File: src/rtl/tone_pkg.sv
// Shared types and constants for the tone generator / tone meter family.
package tone_pkg;

    localparam int unsigned DIV_W = 26;

    typedef enum logic [1:0] {
        TM_IDLE    = 2'd0,
        TM_ARM     = 2'd1,
        TM_MEASURE = 2'd2
    } tm_state_t;

endpackage

File: src/rtl/tone_meter_if.sv
// Control and result signals of the tone meter, split into master/slave views.
interface tone_meter_if #(
    parameter int unsigned DIV_W = tone_pkg::DIV_W
);
    logic             en;
    logic             sig_in;
    logic [DIV_W-1:0] div_out;
    logic             valid;
    logic             locked;
    logic             timeout;

    modport master (output en, output sig_in,
                    input div_out, input valid, input locked, input timeout);
    modport slave  (input en, input sig_in,
                    output div_out, output valid, output locked, output timeout);
endinterface

File: src/rtl/tone_meter_sync_edge.sv
// Two-flop synchroniser plus history flop; flags every rising and falling edge.
module sync_edge (
    input  logic clk,
    input  logic rst,
    input  logic din,
    output logic sig_edge
);
    logic s1, s2, hist;

    always_ff @(posedge clk) begin
        if (rst) begin
            s1   <= 1'b0;
            s2   <= 1'b0;
            hist <= 1'b0;
        end else begin
            s1   <= din;
            s2   <= s1;
            hist <= s2;
        end
    end

    assign sig_edge = s2 ^ hist;
endmodule

File: src/rtl/tone_meter.sv
// Measures the half-period of a square wave as a tone-generator div value,
// with lock qualification and a no-edge timeout.
module tone_meter #(
    parameter int unsigned DIV_W    = tone_pkg::DIV_W,
    parameter int unsigned MAX_HALF = (2 ** 26) - 1,
    parameter int unsigned TOL      = 2,
    parameter int unsigned LOCK_N   = 4
) (
    input logic         clk,
    input logic         rst,
    tone_meter_if.slave bus
);
    import tone_pkg::*;

    localparam int unsigned      MW     = $clog2(LOCK_N + 1);
    localparam logic [DIV_W-1:0] MAX_C  = DIV_W'(MAX_HALF);
    localparam logic [DIV_W-1:0] TOL_C  = DIV_W'(TOL);
    localparam logic [DIV_W-1:0] ONE_C  = DIV_W'(1);
    localparam logic [MW-1:0]    LOCK_C = MW'(LOCK_N);

    tm_state_t        state;
    logic [DIV_W-1:0] cnt;
    logic [DIV_W-1:0] hprev;
    logic [DIV_W-1:0] diff;
    logic [MW-1:0]    match_cnt;
    logic             have_prev;
    logic             sig_edge;
    logic             is_match;

    sync_edge u_sync (
        .clk      (clk),
        .rst      (rst),
        .din      (bus.sig_in),
        .sig_edge (sig_edge)
    );

    // Larger minus smaller keeps the distance unsigned without a wider datapath.
    always_comb begin
        diff     = (cnt >= hprev) ? (cnt - hprev) : (hprev - cnt);
        is_match = have_prev && (diff <= TOL_C);
    end

    always_ff @(posedge clk) begin
        if (rst) begin
            state       <= TM_IDLE;
            cnt         <= '0;
            hprev       <= '0;
            match_cnt   <= '0;
            have_prev   <= 1'b0;
            bus.div_out <= '0;
            bus.valid   <= 1'b0;
            bus.locked  <= 1'b0;
            bus.timeout <= 1'b0;
        end else begin
            bus.valid   <= 1'b0;
            bus.timeout <= 1'b0;
            if (!bus.en) begin
                state      <= TM_IDLE;
                cnt        <= '0;
                match_cnt  <= '0;
                bus.locked <= 1'b0;
            end else begin
                case (state)
                    TM_IDLE: begin
                        cnt        <= '0;
                        match_cnt  <= '0;
                        bus.locked <= 1'b0;
                        state      <= TM_ARM;
                    end
                    TM_ARM: begin
                        if (sig_edge) begin
                            cnt       <= ONE_C;
                            have_prev <= 1'b0;
                            state     <= TM_MEASURE;
                        end
                    end
                    TM_MEASURE: begin
                        // An edge on the limit cycle is still a measurement.
                        if (sig_edge) begin
                            bus.div_out <= cnt - ONE_C;
                            bus.valid   <= 1'b1;
                            cnt         <= ONE_C;
                            if (is_match) begin
                                if (match_cnt < LOCK_C)
                                    match_cnt <= match_cnt + 1'b1;
                                if (match_cnt >= LOCK_C - 1'b1)
                                    bus.locked <= 1'b1;
                            end else begin
                                match_cnt  <= '0;
                                bus.locked <= 1'b0;
                            end
                            hprev     <= cnt;
                            have_prev <= 1'b1;
                        end else if (cnt == MAX_C) begin
                            bus.timeout <= 1'b1;
                            bus.locked  <= 1'b0;
                            match_cnt   <= '0;
                            state       <= TM_ARM;
                        end else begin
                            cnt <= cnt + ONE_C;
                        end
                    end
                    default: state <= TM_IDLE;
                endcase
            end
        end
    end
endmodule

File: src/flat_wrapper.sv
// flat-port wrapper written by rule: the top's interface ports become plain ports
module tone_meter_flat import tone_pkg::*;
#(
    parameter int unsigned DIV_W    = tone_pkg::DIV_W,
    parameter int unsigned MAX_HALF = (2 ** 26) - 1,
    parameter int unsigned TOL      = 2,
    parameter int unsigned LOCK_N   = 4
)
  (clk, rst, bus_en, bus_sig_in, bus_div_out, bus_valid, bus_locked, bus_timeout);
  tone_meter_if #(.DIV_W(DIV_W)) bus_i ();
  input logic clk;
  input logic rst;
  input wire logic [$bits(bus_i.en)-1:0] bus_en;
  input wire logic [$bits(bus_i.sig_in)-1:0] bus_sig_in;
  output wire logic [$bits(bus_i.div_out)-1:0] bus_div_out;
  output wire logic [$bits(bus_i.valid)-1:0] bus_valid;
  output wire logic [$bits(bus_i.locked)-1:0] bus_locked;
  output wire logic [$bits(bus_i.timeout)-1:0] bus_timeout;
  assign bus_i.en = bus_en;
  assign bus_i.sig_in = bus_sig_in;
  assign bus_div_out = bus_i.div_out;
  assign bus_valid = bus_i.valid;
  assign bus_locked = bus_i.locked;
  assign bus_timeout = bus_i.timeout;
  tone_meter #(.DIV_W(DIV_W), .MAX_HALF(MAX_HALF), .TOL(TOL), .LOCK_N(LOCK_N)) u_core (.clk(clk), .rst(rst), .bus(bus_i));
endmodule
File: config.mk
export PLATFORM = asap7
export DESIGN_NAME = tone_meter_flat
export DESIGN_NICKNAME = d
export VERILOG_FILES = /design/src/rtl/tone_pkg.sv /design/src/rtl/tone_meter_if.sv /design/src/rtl/tone_meter_sync_edge.sv /design/src/rtl/tone_meter.sv /design/src/flat_wrapper.sv
export SDC_FILE = /design/constraint.sdc
export NUM_CORES = 1
export LEC_CHECK = 0
export ABC_AREA = 1
export BUFFER_PORTS_ARGS = -buffer_cell BUFx4_ASAP7_75t_R
export CORE_ASPECT_RATIO = 1.2
export CORE_MARGIN = 1.2
export CORE_UTILIZATION = 45
export CORNER = BC
export DETAILED_ROUTE_END_ITERATION = 7
export GPL_TIMING_DRIVEN = 0
export SLEW_MARGIN = 20
export SYNTH_ARGS = -nofsm -noshare
export SYNTH_HDL_FRONTEND = slang
export SYNTH_HIERARCHICAL = 1
export SYNTH_MINIMUM_KEEP_SIZE = 0
export SYNTH_SLANG_ARGS = --single-unit
File: constraint.sdc
# times in ps, capacitances in fF
create_clock -name clk -period 820 [get_ports clk]
set_clock_uncertainty 5 [all_clocks]
set_input_delay 41 -clock clk [delete_from_list [all_inputs] [get_ports clk]]
set_output_delay 41 -clock clk [all_outputs]
set_load 0.5 [all_outputs]
File: asap7_excerpts/config.mk
# From asap7/config.mk (excerpt)
# The design's config.mk overrides what is set with ?=.
export DONT_USE_CELLS          = *x1p*_ASAP7* *xp*_ASAP7*
export DONT_USE_CELLS          += SDF* ICG*
export IO_PLACER_H             ?= M4
export IO_PLACER_V             ?= M5
export MIN_ROUTING_LAYER       ?= M2
export MIN_CLK_ROUTING_LAYER   ?= M4
export MAX_ROUTING_LAYER       ?= M7
File: asap7_excerpts/tech.lef
# From asap7/lef/asap7_tech_1x_201209.lef (excerpt)
LAYER M2
  TYPE ROUTING ;
  DIRECTION HORIZONTAL ;
  WIDTH 0.018 ;
  PITCH 0.045 0.036 ;
END M2
LAYER M3
  TYPE ROUTING ;
  DIRECTION VERTICAL ;
  PITCH 0.036 ;
  WIDTH 0.018 ;
END M3
LAYER M4
  TYPE ROUTING ;
  DIRECTION HORIZONTAL ;
  PITCH 0.048 ;
  WIDTH 0.024 ;
END M4
LAYER M5
  TYPE ROUTING ;
  DIRECTION VERTICAL ;
  PITCH 0.048 ;
  WIDTH 0.024 ;
END M5
LAYER M6
  TYPE ROUTING ;
  DIRECTION HORIZONTAL ;
  PITCH 0.064 ;
  WIDTH 0.032 ;
END M6
LAYER M7
  TYPE ROUTING ;
  DIRECTION VERTICAL ;
  PITCH 0.064 ;
  WIDTH 0.032 ;
  TYPE ROUTING ;
  DIRECTION VERTICAL ;
END M7
# From asap7/lef/asap7sc7p5t_28_R_1x_220121a.lef (excerpt)
SITE asap7sc7p5t
  CLASS CORE ;
  SIZE 0.054 BY 0.270 ;
END asap7sc7p5t
File: asap7_excerpts/setRC.tcl
# From asap7/setRC.tcl (excerpt)
# kohm/um and fF/um, for estimates until the routed wires are extracted.
set_layer_rc -layer M2 -resistance 4.62311E-02 -capacitance 1.84542E-01
set_layer_rc -layer M3 -resistance 3.63251E-02 -capacitance 1.53955E-01
set_layer_rc -layer M4 -resistance 2.03083E-02 -capacitance 1.89434E-01
set_layer_rc -layer M5 -resistance 1.93005E-02 -capacitance 1.71593E-01
set_layer_rc -layer M6 -resistance 1.18619E-02 -capacitance 1.76146E-01
set_layer_rc -layer M7 -resistance 1.25311E-02 -capacitance 1.47030E-01
set_wire_rc -signal -resistance 3.23151E-02 -capacitance 1.73323E-01
set_wire_rc -clock -resistance 5.13971E-02 -capacitance 1.44549E-01
File: asap7_excerpts/cells.lib
/* Excerpt of the cell library that the flow read, with its values unchanged. Cells: for some kinds
   of gate, the type with the most total area after synthesis of the first run. It also covers part
   of the worst setup path after layout of the first run. Some of that path's arcs have their delay
   table, with only the index points near the path's slews and loads. Of an arc's conditions, only
   those that set its delay on the path are kept. Further tables are examples, with their first few
   index points only. Units and nominal conditions, the same in each file, are given once.
   Everything else is left out. */
/* asap7/lib/NLDM/asap7sc7p5t_INVBUF_RVT_FF_nldm_220122.lib.gz */
library (asap7sc7p5t_INVBUF_RVT_FF_nldm_211120) {
  delay_model : table_lookup;
  capacitive_load_unit (1,ff);
  leakage_power_unit : "1pW";
  time_unit : "1ps";
  voltage_unit : "1V";
  input_threshold_pct_fall : 50;
  input_threshold_pct_rise : 50;
  nom_temperature : 0;
  nom_voltage : 0.77;
  output_threshold_pct_fall : 50;
  output_threshold_pct_rise : 50;
  slew_lower_threshold_pct_fall : 10;
  slew_lower_threshold_pct_rise : 10;
  slew_upper_threshold_pct_fall : 90;
  slew_upper_threshold_pct_rise : 90;
  operating_conditions (PVT_0P77V_0C) {
    process : 1;
    temperature : 0;
    voltage : 0.77;
  }
  lu_table_template (delay_template_7x7_x1) {
    variable_1 : input_net_transition;
    variable_2 : total_output_net_capacitance;
  }
  cell (BUFx12f_ASAP7_75t_R) {
    area : 0.26244;
    pin (Y) {
      direction : output;
      function : "A";
      max_capacitance : 368.64;
      timing () {
        related_pin : "A";
        timing_sense : positive_unate;
        timing_type : combinational;
        cell_fall (delay_template_7x7_x1) {
          index_1 ("40, 80, 160");
          index_2 ("5.76, 11.52, 23.04");
          values ( \
            "21.2243, 23.0763, 26.1282", \
            "27.3667, 29.3252, 32.5475", \
            "35.987, 38.1467, 41.6004" \
          );
        }
      }
    }
    pin (A) {
      direction : input;
      capacitance : 2.60175;
    }
  }
  cell (INVx3_ASAP7_75t_R) {
    area : 0.0729;
    pin (Y) {
      direction : output;
      function : "!A";
      max_capacitance : 92.16;
      timing () {
        related_pin : "A";
        timing_sense : negative_unate;
        timing_type : combinational;
        cell_fall (delay_template_7x7_x1) {
          index_1 ("20, 40, 80");
          index_2 ("1.44, 2.88, 5.76, 11.52");
          values ( \
            "6.05869, 8.23703, 11.5694, 16.7122", \
            "7.5174, 10.3766, 14.8628, 21.7159", \
            "9.16174, 12.9761, 18.9832, 28.1473" \
          );
        }
      }
    }
    pin (A) {
      direction : input;
      capacitance : 1.95945;
    }
  }
}
/* asap7/lib/NLDM/asap7sc7p5t_OA_RVT_FF_nldm_211120.lib.gz */
library (asap7sc7p5t_OA_RVT_FF_nldm_211120) {
  lu_table_template (delay_template_7x7_x1) {
    variable_1 : input_net_transition;
    variable_2 : total_output_net_capacitance;
  }
  cell (OAI21x1_ASAP7_75t_R) {
    area : 0.11664;
    pin (Y) {
      direction : output;
      function : "(!A1 * !A2) + (!B)";
      max_capacitance : 46.08;
      timing () {
        related_pin : "B";
        timing_sense : negative_unate;
        timing_type : combinational;
        when : "(!A1 * A2)";
        cell_fall (delay_template_7x7_x1) {
          index_1 ("20, 40");
          index_2 ("11.52, 23.04");
          values ( \
            "32.652, 55.5896", \
            "38.8282, 61.7045" \
          );
        }
      }
    }
    pin (A1) {
      direction : input;
      capacitance : 1.23921;
    }
    pin (A2) {
      direction : input;
      capacitance : 1.07892;
    }
    pin (B) {
      direction : input;
      capacitance : 1.37889;
    }
  }
}
/* asap7/lib/NLDM/asap7sc7p5t_SIMPLE_RVT_FF_nldm_211120.lib.gz */
library (asap7sc7p5t_SIMPLE_RVT_FF_nldm_250407) {
  lu_table_template (delay_template_7x7) {
    variable_1 : input_net_transition;
    variable_2 : total_output_net_capacitance;
  }
  cell (NAND2x1_ASAP7_75t_R) {
    area : 0.08748;
    cell_leakage_power : 73.0228;
    leakage_power () {
      value : 73.0228;
    }
    pin (Y) {
      direction : output;
      function : "(!A) + (!B)";
      max_capacitance : 46.08;
    }
    pin (A) {
      direction : input;
      capacitance : 1.07898;
    }
    pin (B) {
      direction : input;
      capacitance : 1.08055;
    }
  }
  cell (NAND2x2_ASAP7_75t_R) {
    area : 0.1458;
    pin (Y) {
      direction : output;
      function : "(!A) + (!B)";
      max_capacitance : 92.16;
      timing () {
        related_pin : "B";
        timing_sense : negative_unate;
        timing_type : combinational;
        cell_rise (delay_template_7x7) {
          index_1 ("5, 10, 20, 40");
          index_2 ("1.44, 2.88, 5.76, 11.52");
          values ( \
            "6.34255, 8.44249, 12.4331, 20.1678", \
            "7.92297, 10.0419, 14.0515, 21.8378", \
            "10.1703, 12.9648, 17.418, 25.23", \
            "13.4707, 17.103, 22.9483, 32.1045" \
          );
        }
      }
    }
    pin (A) {
      direction : input;
      capacitance : 2.09909;
    }
    pin (B) {
      direction : input;
      capacitance : 2.22176;
    }
  }
  cell (NOR2x1_ASAP7_75t_R) {
    area : 0.08748;
    cell_leakage_power : 45.8729;
    leakage_power () {
      value : 45.8729;
    }
    pin (Y) {
      direction : output;
      function : "(!A * !B)";
      max_capacitance : 46.08;
    }
    pin (A) {
      direction : input;
      capacitance : 1.08944;
    }
    pin (B) {
      direction : input;
      capacitance : 1.10419;
    }
  }
}
/* asap7/lib/NLDM/asap7sc7p5t_SEQ_RVT_FF_nldm_220123.lib */
library (asap7sc7p5t_SEQ_RVT_FF_nldm_220123) {
  power_lut_template (passive_power_template_7x1) {
    variable_1 : input_transition_time;
  }
  cell (DFFHQNx1_ASAP7_75t_R) {
    area : 0.2916;
    leakage_power () {
      value : 150.698;
    }
    pin (QN) {
      direction : output;
      function : "IQN";
      max_capacitance : 46.08;
    }
    pin (CLK) {
      direction : input;
      capacitance : 0.52201;
      internal_power () {
        when : "(!D * !QN)";
        fall_power (passive_power_template_7x1) {
          index_1 ("5, 10");
          values ( \
            "0.729938, 0.724046" \
          );
        }
      }
    }
    pin (D) {
      direction : input;
      capacitance : 0.62135;
    }
    ff (IQN,IQNN) {
      clocked_on : "CLK";
      next_state : "!D";
    }
  }
}
; After elaboration in Yosys (flattened, before gate mapping)
; Index checks and enable logic that the tools add are counted.
[word_totals]
out_inout_bits = 29
inputBits = 4
register_bits = 90
wordCells = 73
[op_classes]
bitwise = 3
muxes = 24
n_addsub = 5
reduce_logical = 14
magnitude_cmp = 4
eq_ne = 11
[ops]
columns = cell, count
row1 = 2-to-1 mux 26 bit, 4
row2 = one-hot mux 26 bit (3 select lines), 1
row3 = subtractor 26 bit, 2
row4 = "adder 26 x 1 -> 26 bit, second input constant", 1
row5 = "== test 26 bit, second input constant", 1
row6 = greater-or-equal comparator 26 bit, 1
row7 = "<= comparator 26 x 2 -> 1 bit, second input constant", 1
row8 = "subtractor 26 x 1 -> 26 bit, second input constant", 1
row9 = AND reduction 3 bit, 5
row10 = 2-to-1 mux 3 bit, 4
row11 = 2-to-1 mux 1 bit, 8
row12 = "!= test 4 bit, second input constant", 2
row13 = 2-to-1 mux 2 bit, 3
row14 = "!= test 2 x 1 -> 1 bit, second input constant", 3
row15 = one-hot mux 2 bit (3 select lines), 1
row16 = one-hot mux 3 bit (2 select lines), 1
row17 = one-hot mux 1 bit (2 select lines), 2
row18 = AND reduction 4 bit, 1
row19 = nonzero test 2 bit, 2
row20 = OR reduction 4 bit, 1
row21 = "adder 3 x 1 -> 3 bit, second input constant", 1
row22 = "greater-or-equal comparator 3 x 2 -> 1 bit, second input constant", 1
row23 = "< comparator 3 bit, second input constant", 1
row24 = "!= test 3 x 1 -> 1 bit, second input constant", 1
row25 = 11 further kinds, 12

; Logic depth before layout (Yosys ltp)
; Gate-level depths: netlist of the first run.
[depth]
word_depth = 7
depth_mapped = 22
mapped_depth_nobuf = 20

; By module
; The synthesis of the first run kept the hierarchy.
[modules_own_cells]
columns = module, cells_per_inst, n_inst, seq_area_each_um2, area_per_inst_um2
row1 = tone_meter, 1275, 1, 25.369, 139.735
row2 = sync_edge, 8, 1, 0.875, 1.356

; Worst setup path after synthesis of the first run
; No wires, ideal clock.
[synth_path]
kind = register to register
start = register u_core.cnt[22]
end = register u_core.match_cnt[1]
path_buffers = 1
path_slack_ps = 468.4
path_stages_with_launch = 22
setup_time_ps = 12.9
arrival_time_ps = 333.7
period_less_slack_ps = 351.6
required_ps = 802.1
path_cell_list = DFFHQNx1 -> INVx4 -> NOR2x2 -> NOR2x1 -> NAND2x2 -> NOR2x2 -> NAND2x2 -> INVx3 -> AOI21x1 -> OAI21x1 -> BUFx12f -> NAND2x2 -> AOI21x1 -> NOR2x2 -> INVx2 -> NAND2x2 -> NOR2x2 -> NAND2x1 -> NOR2x1 -> AOI21x1 -> OAI21x1 -> AOI21x1
[synth_between]
elab_chain_len = 7
word_cells_on_any_way = 13
classes_between = 2 x add/sub / 2 x order compare / 3 x eq/ne / 4 x mux / 2 x reduce/logical
[synth_rtl]
columns = item, line
row1 = from (decl), tone_meter.sv:22  ; logic [DIV_W-1:0] cnt;
row2 = from (signal assigned), tone_meter.sv:100  ; cnt <= cnt + ONE_C;
row3 = subtractor 26 bit or greater-or-equal comparator 26 bit (tied branches), tone_meter.sv:39  ; diff = (cnt >= hprev) ? (cnt - hprev) : (hprev - cnt);
row4 = 2-to-1 mux 26 bit, tone_meter.sv:39
row5 = <= comparator 26 x 2 -> 1 bit, tone_meter.sv:40  ; is_match = have_prev && (diff <= TOL_C);
row6 = logical AND 1 bit, tone_meter.sv:40
row7 = 2-to-1 mux 3 bit, tone_meter.sv:83  ; if (is_match) begin
row8 = 2-to-1 mux 3 bit, tone_meter.sv:79  ; if (sig_edge) begin
row9 = one-hot mux 3 bit (2 select lines), tone_meter.sv:63  ; case (state)
row10 = to (signal assigned), tone_meter.sv:85  ; match_cnt <= match_cnt + 1'b1;
row11 = to (decl), tone_meter.sv:25  ; logic [MW-1:0] match_cnt;
; Parallel ways exist; a longest one is shown, timed or not.
; A chain may end at the register's enable or synchronous reset.

; Worst setup path in the final report of the first run
[layout_path]
start = register u_core.cnt[21]
end = register u_core.match_cnt[1]
; The elaborated chain is that of the path after synthesis.

; The excerpt's cells in the synthesized netlist of the first run
[synth_cell_usage]
columns = lib_cell, count, area_um2
row1 = DFFHQNx1, 90, 26.244
row2 = NOR2x1, 178, 15.571
row3 = NAND2x1, 173, 15.134
row4 = OAI21x1, 97, 11.314
row5 = NAND2x2, 23, 3.353
row6 = BUFx12f, 2, 0.525
row7 = INVx3, 5, 0.364
row8 = other types (35), 715, 68.584
row9 = all cells, 1283, 141.091

; Worst setup path after layout of the first run, arc by arc
; Extracted parasitics: loads include the wires, and delays are computed at the effective capacitance, not at the whole load.
[layout_path_start]
kind = register to register
launch_clk_at_ps = 48.3
[layout_arcs]
columns = lib_cell, arc, edges, wire_delay_in_ps, in_slew_ps, output_load_fF, arc_delay_ps
row1 = DFFHQNx1, CLK to QN, rise to rise, 0.0, 18.9, 8.41, 62.2
row2 = INVx3, A to Y, rise to fall, 1.4, 59.7, 9.19, 21.1
row3 = NOR2x2, B to Y, fall to rise, 0.8, 30.6, 3.56, 14.9
row4 = NOR2x2, B to Y, rise to fall, 0.2, 19.6, 5.26, 14.6
row5 = NAND2x2, B to Y, fall to rise, 0.4, 22.5, 6.09, 18.4
row6 = NOR2x2, A to Y, rise to fall, 0.5, 27.6, 3.78, 15.7
row7 = NAND2x2, B to Y, fall to rise, 0.2, 18.0, 5.02, 15.3
row8 = INVx3, A to Y, rise to fall, 0.5, 21.8, 4.66, 10.1
row9 = AOI21x1, A1 to Y, fall to rise, 0.6, 14.2, 4.91, 19.9
row10 = OAI21x1, B to Y, rise to fall, 0.2, 34.6, 12.98, 39.1
row11 = BUFx12f, A to Y, fall to fall, 2.9, 67.5, 22.89, 27.8
row12 = NOR2x1, B to Y, fall to rise, 7.5, 29.3, 1.44, 13.3
row13 = OAI21x1, A1 to Y, rise to fall, 0.2, 17.1, 1.15, 8.3
row14 = NAND2x1, B to Y, fall to rise, 0.1, 11.5, 2.25, 12.5
row15 = INVx1, A to Y, rise to fall, 0.4, 19.7, 1.10, 8.8
row16 = NAND2x1, A to Y, fall to rise, 0.1, 10.4, 1.19, 10.8
row17 = NOR2x1, B to Y, rise to fall, 0.1, 12.7, 1.60, 10.0
row18 = NAND2x1, B to Y, fall to rise, 0.3, 13.2, 1.16, 9.9
row19 = NOR2x1, B to Y, rise to fall, 0.1, 13.0, 2.66, 12.5
row20 = AOI21x1, A2 to Y, fall to rise, 0.9, 18.9, 2.87, 16.3
row21 = OAI21x1, A2 to Y, rise to fall, 0.4, 24.5, 1.21, 10.0
row22 = AOI21x1, A2 to Y, fall to rise, 0.1, 14.0, 0.68, 9.4
[layout_path_end]
arrival_time_ps = 447.1
required_ps = 852.1
path_slack_ps = 405.1

==> impl_metrics.json, run 1 <==
{
  "status": "finished, final reports clean",
  "place.gp.congestion": 0.5704,
  "area_growth_pct": 6.737,
  "netlist_area_um2": 141.1,
  "synth_fp_nets": 1287,
  "synth.distinct_cells": 42,
  "cp_slowest_cell": "DFFHQNx1",
  "drv_slew": 0,
  "crit_path_max_incr_delay_ps": 62,
  "fin_cells": 1475,
  "power_density_mw_per_mm2": 2202,
  "final.setup.tns_ps": 0,
  "yosys_warnings": 34,
  "min_period_ps": 414.9,
  "wire_per_inst_um": 2.142,
  "utilization": 0.4882,
  "hold_viol_final": 0,
  "max_slew_margin": 0.7045,
  "synth_common_cells": "179 x INVx1, 178 x NOR2x1, 173 x NAND2x1",
  "hold_class": "input pin to flop",
  "arrival_ps": 447,
  "ys_seq_elements": 90,
  "synthTopCellsByArea": "DFFHQNx1 19%, NOR2x1 11%, NAND2x1 11%",
  "overflow": 0,
  "clk_pin_slew_ps": 20,
  "cts.sinks": 90,
  "crit_required_ps": 852,
  "cts_buffers": 9,
  "max-cap-violations": 0,
  "grt_pass1_wl_um": 4863,
  "diodes": 0,
  "grt_setup_unrepaired": "false",
  "synthMostInstantiatedCell": "INVx1",
  "drive_gt1_frac": 0.2791,
  "post-route-period-util": 0.5060,
  "r2r_cells": 21,
  "drt_wl_total_um": 3160,
  "firstDrtPassIters": 4,
  "viasPerCell": 6.749,
  "dp_cells": 1457,
  "start_util": 0.4574,
  "min_path_cells": 3,
  "avgSynthCellArea_um2": 0.1100,
  "tightest_slew_ps": 94.55,
  "die_x_um": 18.56,
  "cp_num_buf_inv": 4,
  "synth_area_leader_cell": "DFFHQNx1",
  "postCtsSetupBuffers": 0,
  "cts_tree": "done",
  "cp-start-kind": "flop",
  "cp.depth": 21,
  "grt_pass1_vias": 9163,
  "drtIter0Drc": 94,
  "ir_drop_mv": 0.6462,
  "synth_top_area_share": 0.1860,
  "io-pin-count": 33,
  "vias": 9955,
  "htree_levels": 3,
  "grt_usage": 0.09571,
  "coreArea_um2": 308.5,
  "cts-root-buf": "BUFx4",
  "async_reset_ff_frac": 0,
  "leakage_nw": 118.8,
  "fp.dieArea_um2": 404.6,
  "path_class": "flop to flop",
  "fmax_mhz": 2410,
  "clock_path_buffers": 2,
  "fillers": 1737,
  "drcViolationCount": 0,
  "crit_path_end_kind": "flop",
  "io_buffer_count": 32,
  "crit_family": "simple AND/OR/NAND/NOR gates",
  "synth-seq-area-share": 0.1860,
  "final_antenna_net_count": 0,
  "crit_fanout": 10,
  "nNetsFinal": 1332,
  "grt_max_degree": 14,
  "worstSkewPairLatency_ps": 51,
  "row_count": 71,
  "die-height_um": 21.80,
  "netlist_instances": 1283,
  "ys.flop_type": "DFFHQNx1",
  "cp_cell_sequence": "INVx3 -> NOR2x2 -> NOR2x2 -> NAND2x2 -> NOR2x2 -> NAND2x2 -> INVx3 -> AOI21x1 -> OAI21x1 -> BUFx12f -> NOR2x1 -> OAI21x1 -> NAND2x1 -> INVx1 -> NAND2x1 -> NOR2x1 -> NAND2x1 -> NOR2x1 -> AOI21x1 -> OAI21x1 -> AOI21x1",
  "dpl.hpwl_um": 2755,
  "finalSetupViolCount": 0
}
## cell families after synthesis
family / Yosys count / synth area share
simple gates: 484 / 0.3341
compound gates: 394 / 0.3041
buf+inv: 249 / 0.1009
flops: 90 / 0.1860
xor+xnor: 63 / 0.07213
fa+ha+maj: 3 / 0.002790
## per-layer routing
layer  up-vias  track usage  wire length, µm
M7           -            0                0
M2        5513       0.2139             1253
M1        4162            -                -
M6           0            0                0
M4          16      0.01589              151
M3         264       0.2153             1727
M5           0      0.01282               27
## what timing repair did
action	in CTS	in global routing
resized for setup	0	0
endpoints found under the hold margin	3	0
hold buffers	2	0
## worst min-delay path: stages
cell,delay (ps)
BUFx2,10
BUFx4,19
NOR2x1,8
## stage by stage
| step | power, mW | hold WS [ps] | worst slack, ps | instance area (µm²) |
|---|---|---|---|---|
| floorplan | 0.2169 | 27.41 | 468.4 | 141.1 |
| global placement | 0.2238 | 29.19 | 411.2 | 148.5 |
| detailed placement | 0.2240 | 28.62 | 409.8 | 148.5 |
| CTS | 0.3337 | 8.257 | 406.8 | 150.6 |
| global route | 0.3404 | 7.961 | 391.8 | 150.6 |
| finish | 0.3316 | 11.22 | 405.1 | 150.6 |
## sequential cells by signal (all words and copies together) (netlist names)
register,cells
u_core/u_sync/s1,1
u_core/hprev,26
u_core/bus.div_out,26
u_core/u_sync/s2,1
u_core/cnt,26
u_core/bus.valid,1
u_core/bus.timeout,1
u_core/have_prev,1
u_core/u_sync/hist,1
u_core/bus.locked,1
u_core/state,2
u_core/match_cnt,3
## where the power goes
| group | switching, mW | internal (mW) |
|---|---|---|
| registers | 0.000396 | 0.165 |
| logic | 0.0324 | 0.0195 |
| clock network | 0.0559 | 0.0583 |
## cells in the final DEF (no fill, tap or decap), types with 28 or more instances in the layout
cell type	netlist	final
AOI21x1	117	117
BUFx4	0	41
NOR2x1	178	178
INVx1	179	179
DFFHQNx1	90	90
NAND2x1	173	173
AO21x1	61	61
XOR2x2	41	41
OAI21x1	97	97
OA21x2	111	111
BUFx2	23	28
## final timing paths
| kind | startpoint | endpoint | slack, ps |
|---|---|---|---|
| setup / recovery | u_core/cnt[21] | u_core/match_cnt[1] | 405 |
| hold / removal | rst | u_core/u_sync/hist | 11 |
| setup reg to reg | u_core/cnt[21] | u_core/match_cnt[1] | 405 |
| hold reg to reg | u_core/u_sync/s1 | u_core/u_sync/s2 | 29 |
## area by class of cell
class | instances | area (µm²) | area share
multi-input combinational | 944 | 100.6 | 0.6681
sequential | 90 | 26.24 | 0.1743
inverter | 202 | 9.433 | 0.06264
buffer | 47 | 4.797 | 0.03185
tap | 142 | 4.141 | 0.02750
timing repair buffer | 34 | 3.412 | 0.02265
clock buffer | 16 | 1.954 | 0.01297
(Power assumes the default switching activity.)
==> run 2, diff against run 1 <==
--- a/config.mk
+++ b/config.mk
@@ -13,6 +13,7 @@
 export CORNER = BC
 export DETAILED_ROUTE_END_ITERATION = 7
 export GPL_TIMING_DRIVEN = 0
+export PLACE_DENSITY = 0.65
 export SLEW_MARGIN = 20
 export SYNTH_ARGS = -nofsm -noshare
 export SYNTH_HDL_FRONTEND = slang
==> constraint.sdc (replaced) <==
# times in ps, capacitances in fF
create_clock -name clk -period 370 [get_ports clk]
set_clock_uncertainty 5 [all_clocks]
set_input_delay 18.5 -clock clk [delete_from_list [all_inputs] [get_ports clk]]
set_output_delay 18.5 -clock clk [all_outputs]
set_load 0.5 [all_outputs]
==> impl_metrics.json, run 2 (same netlist as run 1, synthesis figures left out) <==
{
  "status": "finished, final reports clean",
  "tightest_slew_ps": 92.29,
  "final_antenna_net_count": 0,
  "final_cell_mix": "174 x NOR2x1, 170 x INVx1, 170 x NAND2x1",
  "place.gp.congestion": 0.5895,
  "grt_usage": 0.09333,
  "cts_buffers": 9,
  "overflow": 0,
  "fin_cells": 1522,
  "io-pin-count": 33,
  "viasPerCell": 6.834,
  "start_util": 0.4574,
  "worstSkewPairLatency_ps": 49,
  "crit_fanout": 10,
  "diodes": 0,
  "row_count": 71,
  "finalWorstSetupSlack_ps": 11.51,
  "hold_viol_final": 0,
  "ir_drop_mv": 1.646,
  "cts-root-buf": "BUFx4",
  "clock_path_buffers": 2,
  "fp.dieArea_um2": 404.6,
  "drtIter0Drc": 100,
  "dpl.hpwl_um": 2702,
  "dp_cells": 1457,
  "drt_wl_total_um": 3136,
  "crit_required_ps": 406,
  "hold_class": "input pin to flop",
  "max-cap-violations": 0,
  "firstDrtPassIters": 4,
  "coreArea_um2": 308.5,
  "cp-start-kind": "flop",
  "p_int_mw": 0.4789,
  "min_period_ps": 358.5,
  "leakage_nw": 126.4,
  "cts.sinks": 90,
  "clk_pin_slew_ps": 18,
  "p_seq_frac": 0.550,
  "dp_slack_ps": -37.30,
  "swShare": 0.2820,
  "arrival_ps": 395,
  "drive_gt1_frac": 0.3225,
  "grt_max_degree": 13,
  "nNetsFinal": 1383,
  "layout_commonest_cell": "NOR2x1",
  "vias": 10400,
  "cts_tree": "done",
  "io_buffer_count": 32,
  "fmax_mhz": 2790,
  "htree_levels": 3,
  "grt_pass1_vias": 9254,
  "path_class": "flop to flop",
  "p_sw_mw": 0.1882,
  "max_slew_margin": 0.7116,
  "post-route-period-util": 0.9689,
  "reg_top3": "u_core/bus.div_out: 26 flops, u_core/cnt: 26 flops, u_core/hprev: 26 flops",
  "drcViolationCount": 0,
  "wire_per_inst_um": 2.060,
  "timing.hold.ws_ps": 2.873,
  "grt_pass1_wl_um": 4803,
  "finalSetupViolCount": 0,
  "crit_path_end_kind": "flop",
  "clkPwrFrac": 0.272,
  "drv_slew": 0,
  "die_x_um": 18.56,
  "area_growth_pct": 9.982,
  "power_density_mw_per_mm2": 4300,
  "die-height_um": 21.80,
  "comb_power_share": 0.178
}
-- run 2: cell type report --
cell class | instances | area (µm²)
clock buffers | 11 | 1.064
well taps | 142 | 4.141
plain buffers | 47 | 5.001
multi-input cells | 944 | 101.1
flip-flops and latches | 90 | 26.36
clock inverters | 1 | 0.07290
fillers | 1745 | 153.3
repair buffers | 85 | 7.888
inverters | 202 | 9.594
-- run 2: layer usage --
metal  GRT usage  part of all wire  vias to the layer above  routed length, µm
M5       0.01987             0.019                        0                 59
M6             0                 0                        0                  0
M7             0                 0                        -                  0
M3        0.2137              0.55                      336               1736
M4       0.01387             0.050                       42                156
M1             -                 -                     4260                  -
M2        0.1988              0.38                     5763               1183
-- run 2: timing repair --
item	in CTS	in global routing
endpoints found under the hold margin	3	2
hold buffers	4	1
setup endpoints to repair	4	20
setup buffers	10	38
pin swaps	2	19
gates resized for setup	14	22
-- run 2: final timing paths --
kind / cells after the start / slack [ps] / endpoint / start
worst max-delay path: 18 / 12 / u_core/cnt[18] / u_core/cnt[2]
worst min-delay path: 5 / 3 / u_core/u_sync/s1 / bus_sig_in
worst max register to register: 18 / 12 / u_core/cnt[18] / u_core/cnt[2]
worst min register to register: 1 / 29 / u_core/u_sync/s2 / u_core/u_sync/s1
-- run 2: power groups by stage --
stage | registers, mW | clock network, mW | logic, mW
after floorplan | 0.381 | 0 | 0.0994
after global routing | 0.367 | 0.195 | 0.123
final | 0.367 | 0.182 | 0.118
after CTS | 0.367 | 0.186 | 0.117
after global placement | 0.381 | 0 | 0.114
after detailed placement | 0.381 | 0 | 0.115
-- run 2: critical path, stage by stage (launching register included) --
cell      delay, ps
DFFHQNx1         39
BUFx6f           18
INVx4            11
AND2x4           18
NAND2x2          10
NOR2x2           14
NAND2x2          12
NOR2x2           11
AND3x4           23
AND3x2           26
AND3x2           27
AND4x2           31
NAND2x1          12
NAND2x1          11
NAND2x1          10
BUFx6f           19
BUFx6f           19
AOI21x1          10
AND2x2           17
-- run 2: stage by stage --
stage	total power [mW]	setup TNS, ps	utilization	area [µm²]
after floorplan	0.4806	0	-	141.1
after global placement	0.4954	-118.3	0.4814	148.5
after detailed placement	0.4958	-123.7	0.4814	148.5
after CTS	0.6700	0	0.4899	151.1
after global routing	0.6845	-0.3454	0.5030	155.2
final	0.6672	0	0.5030	155.2
